File: src/rtl/uart_tx_sched.sv
// Scheduler in front of the UART TX FIFO: paced 0xAA sync bytes while the link is down, then
// round-robin framed packets (HDR, ID, PH, PL[, CSUM]). Define UART_TX_SCHED_CHECKSUM_EN for the CSUM byte.
module uart_tx_sched #(
    parameter int          N_REQ    = 3,
    parameter int          SYNC_GAP = 1000,
    parameter logic [7:0]  HDR_BYTE = 8'h55
) (
    input  logic                 clk,
    input  logic                 rst,
    input  logic                 link_up,
    input  logic                 tx_full,
    input  logic [N_REQ-1:0]     req,
    input  logic [16*N_REQ-1:0]  payload,
    output logic [N_REQ-1:0]     gnt,
    output logic [7:0]           w_data,
    output logic                 wr_uart,
    output logic                 busy
);
    localparam int              CNT_W     = (SYNC_GAP > 1) ? $clog2(SYNC_GAP) : 1;
    localparam logic [CNT_W-1:0] GAP_LAST = CNT_W'(SYNC_GAP - 1);
    localparam logic [2:0]      LAST_REQ  = 3'(N_REQ - 1);
    localparam logic [7:0]      SYNC_BYTE = 8'hAA;

`ifdef UART_TX_SCHED_CHECKSUM_EN
    typedef enum logic [2:0] {SYNC_WAIT, SYNC_SEND, IDLE, HDR, ID, PH, PL, CSUM} state_t;
`else
    typedef enum logic [2:0] {SYNC_WAIT, SYNC_SEND, IDLE, HDR, ID, PH, PL} state_t;
`endif

    state_t             state_q, state_d, after_emit;
    logic [CNT_W-1:0]   gap_q, gap_d;
    logic [2:0]         ptr_q, ptr_d;
    logic [2:0]         idx_q, idx_d;
    logic [15:0]        pay_q, pay_d;
    logic [N_REQ-1:0]   gnt_d;
    logic [7:0]         data_d;
    logic               wr_d;
    logic               busy_d;
    logic               emit;
    logic [7:0]         byte_val;

    logic               found;
    logic [2:0]         sel;
    logic [15:0]        sel_payload;
    logic [N_REQ-1:0]   sel_onehot;

    // Round-robin pick: first request at or above the pointer, else first below it (wrap).
    always_comb begin
        found       = 1'b0;
        sel         = '0;
        sel_payload = '0;
        sel_onehot  = '0;
        for (int i = 0; i < N_REQ; i++) begin
            if (!found && req[i] && (3'(i) >= ptr_q)) begin
                found = 1'b1;
                sel   = 3'(i);
            end
        end
        for (int i = 0; i < N_REQ; i++) begin
            if (!found && req[i] && (3'(i) < ptr_q)) begin
                found = 1'b1;
                sel   = 3'(i);
            end
        end
        for (int i = 0; i < N_REQ; i++) begin
            if (sel == 3'(i)) begin
                sel_payload   = payload[16*i +: 16];
                sel_onehot[i] = 1'b1;
            end
        end
    end

    always_comb begin
        byte_val = SYNC_BYTE;
        case (state_q)
            HDR:     byte_val = HDR_BYTE;
            ID:      byte_val = {5'b0, idx_q};
            PH:      byte_val = pay_q[15:8];
            PL:      byte_val = pay_q[7:0];
`ifdef UART_TX_SCHED_CHECKSUM_EN
            CSUM:    byte_val = HDR_BYTE ^ {5'b0, idx_q} ^ pay_q[15:8] ^ pay_q[7:0];
`endif
            default: byte_val = SYNC_BYTE;
        endcase
    end

    always_comb begin
        state_d    = state_q;
        after_emit = state_q;
        gap_d      = '0;
        ptr_d      = ptr_q;
        idx_d      = idx_q;
        pay_d      = pay_q;
        gnt_d      = '0;
        wr_d       = 1'b0;
        data_d     = w_data;
        emit       = 1'b0;
        case (state_q)
            SYNC_WAIT: begin
                if (link_up)
                    state_d = IDLE;
                else if (gap_q == GAP_LAST)
                    state_d = SYNC_SEND;
                else
                    gap_d = gap_q + 1'b1;
            end
            SYNC_SEND: begin
                emit       = 1'b1;
                after_emit = link_up ? IDLE : SYNC_WAIT;
            end
            IDLE: begin
                if (!link_up) begin
                    state_d = SYNC_WAIT;
                end else if (found) begin
                    gnt_d   = sel_onehot;
                    idx_d   = sel;
                    pay_d   = sel_payload;
                    ptr_d   = (sel == LAST_REQ) ? 3'd0 : sel + 3'd1;
                    state_d = HDR;
                end
            end
            HDR: begin emit = 1'b1; after_emit = ID; end
            ID:  begin emit = 1'b1; after_emit = PH; end
            PH:  begin emit = 1'b1; after_emit = PL; end
`ifdef UART_TX_SCHED_CHECKSUM_EN
            PL:   begin emit = 1'b1; after_emit = CSUM; end
            CSUM: begin emit = 1'b1; after_emit = IDLE; end
`else
            PL:  begin emit = 1'b1; after_emit = IDLE; end
`endif
            default: state_d = SYNC_WAIT;
        endcase
        // A full FIFO holds the state so the same byte is offered again next cycle.
        if (emit) begin
            if (tx_full) begin
                data_d = '0;
            end else begin
                wr_d    = 1'b1;
                data_d  = byte_val;
                state_d = after_emit;
            end
        end
        busy_d = (state_d != SYNC_WAIT) && (state_d != SYNC_SEND) && (state_d != IDLE);
    end

    always_ff @(posedge clk) begin
        if (rst) begin
            state_q <= SYNC_WAIT;
            gap_q   <= '0;
            ptr_q   <= '0;
            idx_q   <= '0;
            pay_q   <= '0;
            gnt     <= '0;
            wr_uart <= 1'b0;
            w_data  <= SYNC_BYTE;
            busy    <= 1'b0;
        end else begin
            state_q <= state_d;
            gap_q   <= gap_d;
            ptr_q   <= ptr_d;
            idx_q   <= idx_d;
            pay_q   <= pay_d;
            gnt     <= gnt_d;
            wr_uart <= wr_d;
            w_data  <= data_d;
            busy    <= busy_d;
        end
    end
endmodule

File: config.mk
export PLATFORM = ihp-sg13g2
export DESIGN_NAME = uart_tx_sched
export DESIGN_NICKNAME = d
export VERILOG_FILES = /design/src/rtl/uart_tx_sched.sv
export SDC_FILE = /design/constraint.sdc
export NUM_CORES = 1
export LEC_CHECK = 0
export BUFFER_PORTS_ARGS = -buffer_cell sg13g2_buf_2
export CELL_PAD_IN_SITES_DETAIL_PLACEMENT = 2
export CELL_PAD_IN_SITES_GLOBAL_PLACEMENT = 2
export CORE_MARGIN = 17
export CORE_UTILIZATION = 34
export CTS_BUF_LIST = sg13g2_buf_8 sg13g2_buf_16
export DETAILED_ROUTE_END_ITERATION = 8
export GPL_TIMING_DRIVEN = 0
export PLACE_DENSITY = 0.89
export SLEW_MARGIN = 20
export SYNTH_ARGS = -nofsm -noshare
export SYNTH_HDL_FRONTEND = slang
export SYNTH_SLANG_ARGS = --single-unit
File: constraint.sdc
create_clock -name clk -period 1.37 [get_ports clk]
set_input_delay 0.2055 -clock clk [delete_from_list [all_inputs] [get_ports clk]]
set_output_delay 0.2055 -clock clk [all_outputs]
set_load 0.005 [all_outputs]
Word level (Yosys, flattened, before mapping)
Cells that the tools add are included.
{"block": "totals", "register_bits": 48}
{"block": "classes", "n_addsub": 2, "order_cmp": 6, "eq_ne": 11, "muxes": 31, "n_bitwise": 5, "reduce_logical": 26}
{"op": "16-bit two-way mux", "count": 3}
{"op": "3-bit two-way mux", "count": 11}
{"op": "8-bit one-hot mux with 4 select lines", "count": 1}
{"op": "3-bit one-hot mux with 5 select lines", "count": 1}
{"op": "1-bit logical AND", "count": 13}
{"op": "1-bit two-way mux", "count": 12}
{"op": "10-bit by 1-bit adder with 10-bit output (second input constant)", "count": 1}
{"op": "10-bit == test (second input constant)", "count": 1}
{"op": "3-bit by 2-bit == test with 1-bit output (second input constant)", "count": 3}
{"op": "3-bit == test (second input constant)", "count": 3}
{"op": "3-bit one-hot mux with 3 select lines", "count": 1}
{"op": "8-bit two-way mux", "count": 1}
{"op": "4-bit OR reduction", "count": 2}
{"op": "3-bit by 1-bit == test with 1-bit output (second input constant)", "count": 2}
{"op": "1-bit by 3-bit >= comparator with 1-bit output (first input constant)", "count": 2}
{"op": "3-bit logical NOT", "count": 2}
{"op": "1-bit by 3-bit < comparator with 1-bit output (first input constant)", "count": 2}
{"op": "1-bit logical NOT", "count": 5}
{"op": "1-bit inverter", "count": 5}
{"op": "5-bit OR reduction", "count": 1}
{"op": "3-bit by 1-bit adder with 3-bit output (second input constant)", "count": 1}
{"op": "2-bit by 3-bit >= comparator with 1-bit output (first input constant)", "count": 1}
{"op": "2-bit by 3-bit < comparator with 1-bit output (first input constant)", "count": 1}
{"op": "3-bit by 1-bit != test with 1-bit output (second input constant)", "count": 1}
{"op": "5 further kinds", "count": 5}

Longest topological paths before layout
Gate-level depths: netlist of run 1.
{"block": "depth", "depth_word": 31, "mapped_depth": 7}

Least setup slack after synthesis of run 1
Ideal clock, no wire load.
{"block": "synth_timing", "path_type": "register to register", "start": "reg ptr_q[1]", "end": "reg pay_q[0]", "setup_ns": 0.125, "arrival_time_ns": 0.861, "slack_ns": 0.384, "path_stages_with_launch": 7, "n_path_buf": 1, "synth_period_minus_slack_ns": 0.986, "path_cell_list": "dfrbpq_1 nand2b_1 a21o_1 a21oi_2 buf_8 a221oi_1 a21oi_1"}
{"block": "synth_via", "elab_chain_len": 27, "elab_cells_between_ends": 40, "classes_between": "order compare: 6; eq/ne: 2; mux: 14; reduce/logical: 18"}
{"element": "start: declaration", "line": "32", "text": "logic [2:0] ptr_q, ptr_d;"}
{"element": "start signal: assignment", "line": "160", "text": "ptr_q <= ptr_d;"}
{"element": "1-bit by 3-bit >= comparator with 1-bit output", "line": "54", "text": "if (!found && req[i] && (3'(i) >= ptr_q)) begin"}
{"element": "1-bit logical AND", "line": "54"}
{"element": "1-bit two-way mux", "line": "54"}
{"element": "1-bit logical NOT", "line": "54"}
{"element": "1-bit logical AND (2 in a row)", "line": "54"}
{"element": "1-bit two-way mux", "line": "54"}
{"element": "1-bit logical NOT", "line": "54"}
{"element": "1-bit logical AND (2 in a row)", "line": "54"}
{"element": "[5 not listed]"}
{"element": "1-bit logical NOT", "line": "60", "text": "if (!found && req[i] && (3'(i) < ptr_q)) begin"}
{"element": "1-bit logical AND (2 in a row)", "line": "60"}
{"element": "1-bit two-way mux", "line": "60"}
{"element": "1-bit logical NOT", "line": "60"}
{"element": "1-bit logical AND (2 in a row)", "line": "60"}
{"element": "3-bit two-way mux", "line": "60"}
{"element": "3-bit logical NOT", "line": "66", "text": "if (sel == 3'(i)) begin"}
{"element": "16-bit two-way mux (3 in a row)", "line": "66"}
{"element": "end signal: assignment", "line": "162", "text": "pay_q <= pay_d;"}
{"element": "end: declaration", "line": "34", "text": "logic [15:0] pay_q, pay_d;"}
Several ways; a longest one is shown, not always the timed one.
A chain may end at the register's enable or synchronous reset.

Final worst setup path of run 1
{"block": "layout_timing", "start": "reg ptr_q[1]", "end": "reg pay_q[1]"}
The elaborated chain is that of the path after synthesis.

==> metrics.csv, run 1 <==
metric;value;unit
Final #Nets;451;
Clock Sink Count;45;
status;completed;
Clock Skew;0.00253;ns
WHS Path Cells;2;
Worst Path Buf+Inv;4;
Cells after Synth;255;
Worst Path Required;1.42;ns
H-tree levels;3;
Slew Limit Fails;0;
Antenna Nets Post-Route;0;
largest net degree at the start of global routing;9;
Die ar.;0.0215;mm²
number of hold buffers added after cts;0;
I/O Pins;68;
sequential share of the synthesized area;51.0;%
TritonCTS clock tree;done;
Starting Density;35.1;%
fraction of layout cells with a size suffix above 1;25.7;%
worst relative slew slack;91.2;%
n_diodes;0;
DRT Wirelength;11200;µm
total power;2.94;mW
Site Rows;29;
HPWL Detailed;9080;µm
Layout area overhead;31.2;%
Ys Warns;1;
synthesized area per cell;17.0;µm²
startpoint types;register;
worst vdd ir;5.37;mV
GR Overflow Total;0;
TAP cells;0;
via count;2297;
I/O Buffers;66;
number of synthesized register bits;45;
gp weighted congestion;0.540;
Routed WL per cell;28.2;µm
slowest cell on the critical path;dfrbpq_2;
slew of the pin with the lowest slew margin;0.220;ns
Final Cycle Share;92.3;%
CP Capture Type;register;
Num CTS Buffers;9;
TritonRoute pass-1 iters;4;
cell mode on critical path;buf_2;
Die X-Extent;147;µm
Final Cell Area;0.00567;mm²
DRT iter0 DRCs;166;
pwr/cell area;518;mW/mm²
Leak;431;nW
number of antenna violations at the first check in global routing;0;
Die Y-Extent;147;µm
delay-heaviest family, CP;buffers and inverters;
Via density;5.79;
max-fanout violation count;0;
Finish-stage setup viols;0;
Crit path depth;8;
clk slew on worst S/H paths;0.03;ns
Total GRT Usage;7.33;%
Crit Path Max Fanout;8;
crit path DAT;1.31;ns
min Tclk post-route;1.27;ns
Hold Path Class;in2reg;
maxcap violations;0;
Post-Syn Area;0.00432;mm²
total placed instance area;0.00538;mm²
DRC;0;
unique cell type count in the Yosys netlist;33;
slowest stage delay, CP;0.21;ns
vias in the first global route;2563;
maximum buffer depth of the clock tree;2;
Fmax achieved;790;MHz
RSZ-0062 raised after global routing;no;
Core Area;0.0123;mm²
first-pass GRT wire length;17400;µm
Crit Path Class;reg2reg;
final-report hold violation count;0;
root buf cell;buf_8;
later-pin clock latency in the skew report;0.18;ns
ordered list of cells on the worst path;a21o_1 > a221oi_1 > buf_2 > buf_4 > buf_2 > buf_2 > a221oi_1 > a21oi_1;
reg2reg path depth;8;
routing by layer:
metal	vias up	wire length [µm]	track usage, %
Metal1	1206	-	-
Metal3	36	4550	10.6
Metal4	0	202	0.128
Metal2	1055	6440	19.6
Metal5	-	0	0
final timing paths:
path                                start          to  slack (ns)
worst max-delay path             ptr_q[1]    pay_q[1]        0.10
worst min-delay path                  rst  state_q[2]        0.18
worst max register to register   ptr_q[1]    pay_q[1]        0.10
worst min register to register  w_data[2]   w_data[2]        0.29
metrics by stage:
step	utilization [%]	hold slack, ns	setup TNS, ns	setup slack [ns]	std cells
floorplan	-	0.269	0	0.384	299
global placement	42.6	0.284	0	0.125	365
detailed placement	43.7	0.287	-2.36	-0.286	384
CTS	45.8	0.177	0	0.0112	397
global route	46.1	0.176	0	0.00198	397
finish	46.1	0.183	0	0.105	397
what timing repair did:
action	4_1_cts	5_1_grt
pin swaps	1	2
endpoints found under the setup margin	13	14
resized for setup	9	8
setup buffers	1	0
flip-flops by register name (all words and copies together), names as in the netlist:
signal	flops
ptr_q	2
gnt	3
gap_q	10
wr_uart	1
state_q	3
w_data	8
pay_q	16
idx_q	1
busy	1
where the power goes:
group	total, mW	internal [mW]	switching, mW
logic	0.271	0.120	0.151
registers	1.84	1.82	0.0189
clock network	0.825	0.489	0.335
cells by family after synthesis:
kind of cell              count (synthesis)  share of synthesized area (%)
and+or+nand+nor                          69                           14.4
other                                     1                          0.168
DFF                                      45                           51.0
buffers and inverters                    28                           5.92
xor gates and xnor gates                  9                           3.02
muxes                                     1                          0.420
AOI/OAI and AO/OA                       102                           25.0
layout make-up:
type                            count  area, µm²
Buffer                             18        201
Clock buffer                        9        212
Clock inverter                      3       16.3
Fill cell                         832       6640
Inverter                           10       54.4
Multi-Input combinational cell    181       1860
Sequential cell                    45       2210
Tie cell                           45        327
Timing Repair Buffer               86        795
cells in the mapped netlist:
cell | count | share of area [%]
a21o_1 | 7 | 2.1
a21oi_1 | 22 | 4.6
a21oi_2 | 1 | 0.34
a221oi_1 | 20 | 6.7
a22oi_1 | 10 | 2.5
and2_1 | 3 | 0.63
and3_1 | 2 | 0.59
and4_1 | 1 | 0.34
buf_1 | 9 | 1.5
buf_2 | 4 | 0.84
buf_4 | 2 | 0.67
buf_8 | 3 | 1.6
dfrbpq_1 | 45 | 51
inv_1 | 10 | 1.3
mux2_1 | 1 | 0.42
nand2_1 | 16 | 2.7
nand2b_1 | 4 | 0.84
nand3_1 | 9 | 1.9
nand3b_1 | 1 | 0.29
nand4_1 | 3 | 0.76
nor2_1 | 14 | 2.4
nor2_2 | 3 | 0.76
nor2b_1 | 5 | 1.0
nor2b_2 | 1 | 0.29
nor3_1 | 1 | 0.21
nor3_2 | 1 | 0.38
nor4_1 | 1 | 0.25
nor4_2 | 1 | 0.50
o21ai_1 | 42 | 8.8
or2_1 | 3 | 0.63
tiehi | 1 | 0.17
xnor2_1 | 4 | 1.3
xor2_1 | 5 | 1.7
cells in the final DEF, fill, tap and decap left out, types with 9 or more instances in the layout:
cell type	instances
a21oi_1	22
a221oi_1	20
a22oi_1	10
buf_1	21
buf_2	73
buf_8	13
dfrbpq_1	42
inv_1	13
nand2_1	16
nand3_1	9
nor2_1	14
o21ai_1	42
tiehi	45
(Power assumes the default switching activity.)
==> inputs of run 2 (changes only) <==
--- a/config.mk
+++ b/config.mk
@@ -14,7 +14,8 @@
 export DETAILED_ROUTE_END_ITERATION = 8
 export GPL_TIMING_DRIVEN = 0
 export PLACE_DENSITY = 0.89
-export SLEW_MARGIN = 20
+export RECOVER_POWER = 25
 export SYNTH_ARGS = -nofsm -noshare
 export SYNTH_HDL_FRONTEND = slang
 export SYNTH_SLANG_ARGS = --single-unit
+export TNS_END_PERCENT = 50
==> metrics.csv, run 2 (synthesis gave the netlist of run 1 again) <==
metric;value;unit
later-pin clock latency in the skew report;0.18;ns
Die X-Extent;147;µm
final-report hold violation count;0;
RSZ-0062 raised after global routing;no;
root buf cell;buf_8;
Slew Limit Fails;0;
via count;2313;
first-pass GRT wire length;17400;µm
reg2reg path depth;8;
TritonCTS clock tree;done;
hold slack;0.185;ns
HPWL Detailed;9080;µm
TAP cells;0;
Die Y-Extent;147;µm
Finish-stage setup viols;0;
Core Area;0.0123;mm²
Crit Path Class;reg2reg;
worst vdd ir;5.36;mV
n_diodes;0;
GR Overflow Total;0;
DRT iter0 DRCs;142;
total power;2.93;mW
clk slew on worst S/H paths;0.03;ns
Hold Path Class;in2reg;
maxcap violations;0;
Num CTS Buffers;9;
R2R setup slack;0.11;ns
total placed instance area;0.00538;mm²
Die ar.;0.0215;mm²
Antenna Nets Post-Route;0;
max reg flops;16;
non-filler cells, final;397;
number of antenna violations at the first check in global routing;0;
TritonRoute pass-1 iters;4;
max-fanout violation count;0;
status;completed;
Leak;431;nW
Fmax achieved;791;MHz
Layout area overhead;30.4;%
Clock Sink Count;45;
Final Cycle Share;92.3;%
Top Registers;pay_q (16), gap_q (10), w_data (8);
vias in the first global route;2563;
Clock Skew;0.00251;ns
DRT Wirelength;11200;µm
Starting Density;35.1;%
register name with the most flops;pay_q;
most common cell after layout, fill and taps aside;buf_2;
I/O Pins;68;
Final Cell Area;0.00564;mm²
most frequent cells in the layout;buf_2, tiehi, o21ai_1, dfrbpq_1, buf_1;
Worst Path Required;1.42;ns
Worst Setup EP;pay_q[1];
I/O Buffers;66;
fraction of layout cells with a size suffix above 1;22.2;%
Site Rows;29;
worst relative slew slack;91.3;%
Total GRT Usage;7.33;%
gp weighted congestion;0.540;
Critical Path Start;ptr_q[1];
R2R Path Start;ptr_q[1];
slew of the pin with the lowest slew margin;0.219;ns
DRC;0;
Reg-to-Reg End;pay_q[1];
H-tree levels;3;
Final #Nets;451;
crit path DAT;1.31;ns
min Tclk post-route;1.26;ns
Crit Path Max Fanout;8;
startpoint types;register;
maximum buffer depth of the clock tree;2;
largest net degree at the start of global routing;9;
dpl cells;384;
pwr/cell area;521;mW/mm²
Routed WL per cell;28.2;µm
CP Capture Type;register;
Via density;5.83;
==> run 2: what timing repair did <==
item	4_1_cts	5_1_grt
hold buffers	0	0
cloned	0	0
pin swaps	1	2
setup buffers	1	0
resized for setup	9	8
setup endpoints to repair	13	14
==> run 2: metal layers <==
layer / up-vias / part of all wire [%] / wire length [µm] / global-route usage [%]
Metal2: 1073 / 57 / 6420 / 19.6
Metal3: 34 / 41 / 4580 / 10.6
Metal4: 0 / 1.7 / 188 / 0.128
Metal1: 1206 / - / - / -
Metal5: - / 0 / 0 / 0
==> run 2: worst max-delay path: stages (launching register included) <==
cell	delay, ns
dfrbpq_2	0.21
a21o_1	0.13
a221oi_1	0.14
buf_2	0.12
buf_4	0.12
buf_2	0.10
buf_2	0.13
a221oi_1	0.10
a21oi_1	0.10
==> run 2: worst min-delay path by stage <==
stage,startpoint,end,slack [ns],cells past startpoint
after floorplan,rst,state_q[2],0.27,1
after CTS,rst,state_q[2],0.18,2
after global placement,w_data[4],w_data[4],0.28,2
final,rst,state_q[2],0.18,2
after global routing,rst,state_q[2],0.18,2
after detailed placement,w_data[2],w_data[2],0.29,2
==> run 2: through the flow <==
step	TNS (ns)	utilization (%)	setup slack, ns
6_report	0	45.8	0.105
5_1_grt	0	45.8	0.00761
4_1_cts	0	45.8	0.0112
3_5_place_dp	-2.36	43.7	-0.286
3_3_place_gp	0	42.6	0.125
2_1_floorplan	0	-	0.384
==> run 2: cell type report <==
class	count	area, µm²
plain buffers	18	201
clock buffers	9	212
clock inverters	3	16.3
fillers	842	6680
inverters	10	54.4
multi-input cells	181	1850
flip-flops and latches	45	2210
tie cells	45	327
repair buffers	86	771
==> run 2: where the power goes <==
group / internal, mW / switching (mW) / total [mW]
Combinational: 0.117 / 0.151 / 0.268
Clock: 0.489 / 0.335 / 0.824
Sequential: 1.82 / 0.0186 / 1.84
Total: 2.43 / 0.504 / 2.93
==> inputs of run 3 (changes only) <==
--- a/config.mk
+++ b/config.mk
@@ -8,7 +8,7 @@
 export BUFFER_PORTS_ARGS = -buffer_cell sg13g2_buf_2
 export CELL_PAD_IN_SITES_DETAIL_PLACEMENT = 2
 export CELL_PAD_IN_SITES_GLOBAL_PLACEMENT = 2
-export CORE_MARGIN = 17
+export CORE_MARGIN = 25
 export CORE_UTILIZATION = 34
 export CTS_BUF_LIST = sg13g2_buf_8 sg13g2_buf_16
 export DETAILED_ROUTE_END_ITERATION = 8
==> metrics.csv, run 3 (synthesis gave the netlist of run 1 again) <==
metric;value;unit
TAP cells;0;
crit path DAT;1.31;ns
R2R Path Start;state_q[0];
Num CTS Buffers;9;
hold path start;rst;
pwr/cell area;517;mW/mm²
via count;2279;
Routed WL per cell;29.6;µm
Reg-to-Reg End;idx_q[1];
min Tclk post-route;1.28;ns
slowest stage delay, CP;0.22;ns
Crit Path Max Fanout;8;
Die ar.;0.0265;mm²
ordered list of cells on the worst path;nor2_2 > nand3_1 > buf_4 > buf_4 > nor2_2 > buf_8 > buf_8 > buf_4 > nand2_1 > a21oi_1;
Finish-stage setup viols;0;
# fillers;838;
Via density;5.70;
setup TNS;0;ns
most common cell after layout, fill and taps aside;buf_2;
DRT Wirelength;11800;µm
cell mode on critical path;buf_4;
Starting Density;35.1;%
Site Rows;29;
startpoint types;register;
Hold Path Class;in2reg;
Worst Path Buf+Inv;5;
Fmax achieved;784;MHz
gp weighted congestion;0.538;
Clock Sink Count;45;
CP Capture Type;register;
TritonRoute pass-1 iters;4;
largest net degree at the start of global routing;9;
I/O Pins;68;
slew of the pin with the lowest slew margin;0.224;ns
status;completed;
wl on Metal2;7010;µm
area of the multi-input gates;0.00185;mm²
Final Cycle Share;93.1;%
maximum buffer depth of the clock tree;2;
Metal4 wire length;99;µm
Total GRT Usage;6.13;%
fraction of layout cells with a size suffix above 1;21.8;%
HPWL Detailed;9710;µm
DRT iter0 DRCs;101;
final-report hold violation count;0;
later-pin clock latency in the skew report;0.17;ns
Layout area overhead;31.1;%
R2R setup slack;0.09;ns
vias in the first global route;2458;
most frequent cells in the layout;buf_2, tiehi, o21ai_1, dfrbpq_1, buf_1;
TritonCTS clock tree;done;
root buf cell;buf_8;
Crit Path Class;reg2reg;
worst vdd ir;5.54;mV
first-pass GRT wire length;17400;µm
register name with the most flops;pay_q;
H-tree levels;3;
Metal3 wire len;4720;µm
WHS Path Cells;2;
Antenna Nets Post-Route;0;
number of antenna violations at the first check in global routing;0;
Reg area;0.00221;mm²
GR Overflow Total;0;
I/O Buffers;66;
reg2reg path depth;10;
Worst Path Required;1.41;ns
Final #Nets;454;
Die Y-Extent;163;µm
DRC;0;
Util after Layout;46.0;%
clk slew on worst S/H paths;0.03;ns
maxcap violations;0;
delay-heaviest family, CP;buffers and inverters;
Clock Skew;0.00296;ns
n_diodes;0;
Core Area;0.0123;mm²
max reg flops;16;
slowest cell on the critical path;dfrbpq_2;
max-fanout violation count;0;
Die X-Extent;163;µm
Hold Path Sink;state_q[2];
Slew Limit Fails;0;
Top Registers;pay_q (16), gap_q (10), w_data (8);
number of hold buffers added after cts;0;
Leak;430;nW
worst relative slew slack;91.1;%
## run 3: changes by cell type in the layout (fill, tap and decap cells not counted)
cell | before | now
buf_8 | 13 | 14
buf_1 | 34 | 38
buf_4 | 6 | 5
buf_2 | 60 | 59
## run 3: worst max path at each step
stage                to  slack [ns]  cells after the start  startpoint
2_1_floorplan  pay_q[0]        0.38                      6    ptr_q[1]
3_3_place_gp       busy        0.11                      6      req[2]
3_5_place_dp   idx_q[1]       -0.32                     10  state_q[0]
4_1_cts        ptr_q[0]        0.01                     10  state_q[2]
5_1_grt        ptr_q[0]      -0.002                     10  state_q[0]
6_report       idx_q[1]        0.09                     10  state_q[0]
## run 3: through the flow
step | cells | worst slack [ns] | area (µm²) | power [mW] | hold slack, ns
3_3_place_gp | 365 | 0.111 | 5240 | 2.09 | 0.280
4_1_cts | 397 | 0.00958 | 5650 | 2.95 | 0.172
3_5_place_dp | 384 | -0.316 | 5380 | 2.12 | 0.286
6_report | 400 | 0.0938 | 5670 | 2.93 | 0.184
5_1_grt | 400 | -0.00172 | 5670 | 3.04 | 0.172
2_1_floorplan | 299 | 0.384 | 4640 | 1.99 | 0.269
## run 3: what timing repair did
item	4_1_cts	5_1_grt
pin swaps	1	3
setup endpoints to repair	13	14
setup buffers	1	3
hold endpoints to repair	0	0
resized for setup	11	6
## run 3: per-layer routing
metal | global-route usage, % | vias to the layer above | share of wire (%)
Metal1 | - | 1218 | -
Metal2 | 16.7 | 1034 | 59
Metal3 | 8.74 | 27 | 40
Metal4 | 0 | 0 | 0.84
Metal5 | 0 | - | 0
## run 3: layout make-up
| type | count | share of cell area [%] |
|---|---|---|
| multi-input combinational | 181 | 32.6 |
| tie | 45 | 5.76 |
| clock inverter | 3 | 0.288 |
| timing repair buffer | 89 | 14.1 |
| inverter | 10 | 0.961 |
| buffer | 18 | 3.55 |
| clock buffer | 9 | 3.75 |
| sequential | 45 | 39.0 |
## run 3: power breakdown
group | internal, mW | switching, mW
clock network | 0.489 | 0.328
registers | 1.82 | 0.0187
logic | 0.119 | 0.151
total | 2.43 | 0.498
